==> src/rtl/debug_display_ctrl.sv <==
// debug_display_ctrl: debounced step/freeze keys select one of N_CH channels shown on Value.
// Defining DBG_AUTOSCAN_EN adds SCAN_CYC and ScanEn for timed channel cycling.
module debug_display_ctrl #(
    parameter int N_CH         = 8,
    parameter int W            = 16,
    parameter int DEBOUNCE_CYC = 500000
`ifdef DBG_AUTOSCAN_EN
    ,
    parameter int SCAN_CYC     = 50000000
`endif
) (
    input  logic                      Clk,
    input  logic                      Reset,
    input  logic                      KeyStep_n,
    input  logic                      KeyHold_n,
`ifdef DBG_AUTOSCAN_EN
    input  logic                      ScanEn,
`endif
    input  logic [N_CH*W-1:0]         ChanData,
    output logic [$clog2(N_CH)-1:0]   ChanIdx,
    output logic [W-1:0]              Value,
    output logic                      Frozen,
    output logic                      Strobe
);
    localparam int CW = $clog2(N_CH);
    localparam int DW = $clog2(DEBOUNCE_CYC);

    logic [1:0]    w_key;
    logic [1:0]    r_s1, r_s2, r_filt, r_ev;
    logic [DW-1:0] r_cnt [2];
    logic [CW-1:0] r_idx;
    logic [W-1:0]  r_val;
    logic          r_frozen, r_strobe;
    logic          w_step, w_scan, w_adv;
    logic [W-1:0]  w_ch [N_CH];

    assign w_key = {KeyHold_n, KeyStep_n};

    for (genvar c = 0; c < N_CH; c++) begin : g_ch
        assign w_ch[c] = ChanData[c*W +: W];
    end

    // index 0 is the step key, index 1 the hold key; r_ev pulses on a filtered 1->0 only
    always_ff @(posedge Clk or negedge Reset) begin
        if (!Reset) begin
            r_s1   <= '1;
            r_s2   <= '1;
            r_filt <= '1;
            r_ev   <= '0;
            r_cnt  <= '{default: '0};
        end else begin
            r_s1 <= w_key;
            r_s2 <= r_s1;
            for (int k = 0; k < 2; k++) begin
                r_ev[k] <= 1'b0;
                if (r_s2[k] == r_filt[k])
                    r_cnt[k] <= '0;
                else if (r_cnt[k] == DW'(DEBOUNCE_CYC - 1)) begin
                    r_cnt[k]  <= '0;
                    r_filt[k] <= r_s2[k];
                    r_ev[k]   <= r_filt[k];
                end else
                    r_cnt[k] <= r_cnt[k] + 1'b1;
            end
        end
    end

    assign w_step = r_ev[0] && !r_frozen;
    assign w_adv  = w_step || w_scan;

`ifdef DBG_AUTOSCAN_EN
    localparam int SW = (SCAN_CYC > 2) ? $clog2(SCAN_CYC) : 1;
    logic [SW-1:0] r_scan;

    assign w_scan = ScanEn && !r_frozen && r_scan == SW'(SCAN_CYC - 1);

    // the counter pauses while frozen and restarts on any manual step
    always_ff @(posedge Clk or negedge Reset) begin
        if (!Reset)
            r_scan <= '0;
        else if (!ScanEn || w_step)
            r_scan <= '0;
        else if (!r_frozen)
            r_scan <= w_scan ? '0 : r_scan + 1'b1;
    end
`else
    assign w_scan = 1'b0;
`endif

    always_ff @(posedge Clk or negedge Reset) begin
        if (!Reset) begin
            r_idx    <= '0;
            r_val    <= '0;
            r_frozen <= 1'b0;
            r_strobe <= 1'b0;
        end else begin
            r_frozen <= r_frozen ^ r_ev[1];
            r_strobe <= w_adv;
            if (w_adv)
                r_idx <= (r_idx == CW'(N_CH - 1)) ? '0 : r_idx + 1'b1;
            if (!r_frozen)
                r_val <= w_ch[r_idx];
        end
    end

    assign ChanIdx = r_idx;
    assign Value   = r_val;
    assign Frozen  = r_frozen;
    assign Strobe  = r_strobe;
endmodule

==> config.mk <==
export PLATFORM = ihp-sg13g2
export DESIGN_NAME = debug_display_ctrl
export DESIGN_NICKNAME = d
export VERILOG_FILES = /design/src/rtl/debug_display_ctrl.sv
export SDC_FILE = /design/constraint.sdc
export NUM_CORES = 1
export LEC_CHECK = 0
export ABC_CLOCK_PERIOD_IN_PS = 1500
export BUFFER_PORTS_ARGS = -buffer_cell sg13g2_buf_4
export CORE_MARGIN = 18
export CORE_UTILIZATION = 30
export CTS_BUF_LIST = sg13g2_buf_8
export DETAILED_ROUTE_END_ITERATION = 7
export PLACE_DENSITY_LB_ADDON = 0.1
export SYNTH_ARGS = -nofsm -noshare
export SYNTH_HDL_FRONTEND = slang
export SYNTH_SLANG_ARGS = --single-unit
==> constraint.sdc <==
create_clock -name Clk -period 1.5 [get_ports Clk]
set_input_delay 0.15 -clock Clk [delete_from_list [all_inputs] [get_ports Clk]]
set_output_delay 0.15 -clock Clk [all_outputs]
set_load 0.005 [all_outputs]
==> run_results.csv <==
group,metric,value,unit
status,status,"finished with violations",
status,violations,"max-fanout violations",
global_routing,grt_util_all_layers,0.0631,
finish,drive_gt1_frac,0.345,
clocking,cts_buffers,17,
critical_path,crit_top_cell,"buf_1",
clocking,clock_sinks,67,
timing,min_period_over_period,0.862,
global_routing,grt_overflow_total,0,
route,wl_metal2,8320,um
timing,finalSetupViolCount,0,
finish,area.growth.synth_to_final,36.6,%
pwr,pwr_density_cell,424,nW/um2
timing,final_hold_viol_count,0,
clocking,cts.clk_slew.worst_paths,0.03,ns
place,port_buffers,152,
floorplan,die_h,191,um
route,drt_first_pass_iters,4,
pwr,internal_power,0.00353,W
route,wl_per_cell,32.5,um
finish,fillCellCount,1381,
route,routed.top_layer,"Metal4",
timing,clock_skew,0.00330,ns
critical_path,cp_top_family,"simple AND/OR/NAND/NOR gates",
clocking,holdBufCountCts,0,
synth,yosysWarnings,1,
finish,multi_input_area,3540,um2
global_routing,grt_first_pass_wirelength,25700,um
synth,ys_types,28,
timing,timing.hold.ws,0.0406,ns
floorplan,dieWidth,191,um
floorplan,rows,40,
critical_path,crit_required,1.60,ns
critical_path,arrival,1.39,ns
critical_path,crit_buf_inv,2,
critical_path,critPathMaxStageDelay,0.29,ns
synth,synthCells,332,
timing,drv_fanout,1,
global_routing,antenna_found_initial,0,
floorplan,well_tap_count,0,
pwr,comb_power_share,0.080,
critical_path,crit_path_max_fanout,8,
critical_path,cp_slowest_cell,"and4_1",
route,wl,16800,um
pwr,vdd_drop_max,7020,uV
pwr,netSwitchingFraction,0.153,
timing,tightest_slew,0.310,ns
finish,regArea,3280,um2
clocking,cts_tree,"built",
clocking,cts_setup_buffers,0,
synth,ys_ff_latch,67,
synth,ys_seq_area_frac,0.456,
finish,final_core_util,0.421,
synth,synth.avg_cell_area,21.7,um2
clocking,cts_max_level,4,
critical_path,worst_setup_path_end_kind,"flop",
floorplan,core_area,23400,um2
critical_path,critPathKind,"reg -> reg",
route,vias_per_cell,6.15,
timing,drv_slew,0,
timing,rsz0062_at_grt,"false",
clocking,ctsResizeCount,0,
floorplan,initial_core_util,0.308,
critical_path,startpoint_type,"flop",
timing,slew_headroom,0.876,
route,dr_wl_metal4,68,um
place,gp_congestion,0.526,
global_routing,grt_max_degree,17,
synth,syn_nets,464,
floorplan,dieArea,36500,um2
route,drc,0,
timing,tns,0,ns
pwr,pwr-share-seq,0.589,
worst_hold_path,holdCritPathClass,"in -> reg",
route,dr_wl_metal3,8380,um
pwr,p_switching,0.000638,W
job,cap_violations,0,
clocking,clock_latency,0.23,ns
timing,max_freq,0.773,GHz
route,vias,3173,
floorplan,ios,153,
clocking,clockBufferDepth,2,
route,ant_nets,0,
critical_path,crit_chain,"and4_1 -> nand4_1 -> buf_1 -> buf_1 -> or3_1 -> a21oi_1",
synth,netlist_area,7200,um2
timing,finalCriticalPeriod,1.29,ns
pwr,power.clock.fraction,0.330,
finish,antenna_cells,0,
route,drt_iter0_drc,168,
global_routing,grt_pass1_vias,3485,
pwr,p_leak,925,nW
finish,fin_nets,637,
clocking,ctsRootBufferMaster,"buf_8",
place,dpl.hpwl,13800,um
[metrics by stage]
stage               cell area (um2)  cells  total power (W)  setup WS [ns]
CTS                            9840    516          0.00421          0.225
global placement               9370    486          0.00281          0.267
finish                         9840    516          0.00417          0.207
detailed placement             9370    486          0.00282          0.214
floorplan                      7200    332          0.00256          0.417
global route                   9840    516          0.00431          0.109
[synth_stat cells, drive strengths merged]
cell    count  share of area
nand2b      6         0.0076
xor2       14          0.028
mux2       34          0.086
nor3        9          0.011
nor2       20          0.020
nor4        6         0.0091
mux4       32           0.17
dfrbpq     67           0.46
a21oi       6         0.0076
o21ai      13          0.016
and3        1         0.0018
or3        13          0.023
xnor2      13          0.026
buf        32          0.047
and4        7          0.014
a221oi      7          0.014
or2         1         0.0013
or4         2         0.0040
and2        5         0.0063
nand4      11          0.017
inv         9         0.0068
nand2       7         0.0071
nand3      14          0.018
nor2b       3         0.0038
[registers in the layout (all words and copies together), names as in the netlist]
| register | cells |
|---|---|
| r_cnt | 38 |
| Value | 16 |
| ChanIdx | 3 |
| r_ev | 2 |
| r_filt | 2 |
| r_s1 | 2 |
| r_s2 | 2 |
| Frozen | 1 |
| Strobe | 1 |
[routing by layer]
| metal | global-route usage | up-vias |
|---|---|---|
| Metal5 | 0 | - |
| Metal4 | 0 | 0 |
| Metal3 | 0.109 | 18 |
| Metal2 | 0.147 | 1475 |
| Metal1 | - | 1680 |
[path summary, 6_finish.rpt]
check	cells past startpoint	slack, ns	start	endpoint
max in group asynchronous	3	0.87	Reset	r_cnt[2]
hold reg to reg	0	0.19	r_s1[0]	r_s2[0]
setup / recovery	6	0.21	r_cnt[20]	r_cnt[33]
hold / removal	2	0.04	KeyHold_n	r_s1[1]
min in group asynchronous	1	0.12	Reset	r_cnt[29]
setup reg to reg	6	0.21	r_cnt[20]	r_cnt[33]
[placed cells by master, fill, tap and decap left out, drive strengths merged, types with 13 or more instances in the layout]
| cell type | n |
|---|---|
| o21ai | 13 |
| mux4 | 32 |
| or3 | 13 |
| buf | 203 |
| inv | 22 |
| dfrbpq | 67 |
| mux2 | 34 |
| xnor2 | 13 |
| xor2 | 14 |
| nor2 | 20 |
| nand3 | 14 |
[cell families after synthesis]
family / Yosys count / share of synthesized area
XOR/XNOR: 27 / 0.0544
buffers and inverters: 41 / 0.0534
multiplexers: 66 / 0.255
AO/OA/AOI/OAI: 26 / 0.0380
flip-flops: 67 / 0.456
AND/OR/NAND/NOR: 105 / 0.144
[area by class of cell]
cell class,instances,area share
multi-input combinational,224,0.359
sequential,67,0.333
timing repair buffer,186,0.254
clock buffer,17,0.0407
clock inverter,13,0.00719
inverter,9,0.00498
[power by group through the flow]
stage | Sequential, W | Clock (W) | Combinational (W)
floorplan | 0.00248 | 0 | 0.0000838
global placement | 0.00248 | 0 | 0.000335
detailed placement | 0.00248 | 0 | 0.000337
CTS | 0.00246 | 0.00141 | 0.000340
global route | 0.00246 | 0.00149 | 0.000359
finish | 0.00246 | 0.00138 | 0.000335
Power figures use the tool's default switching activity.
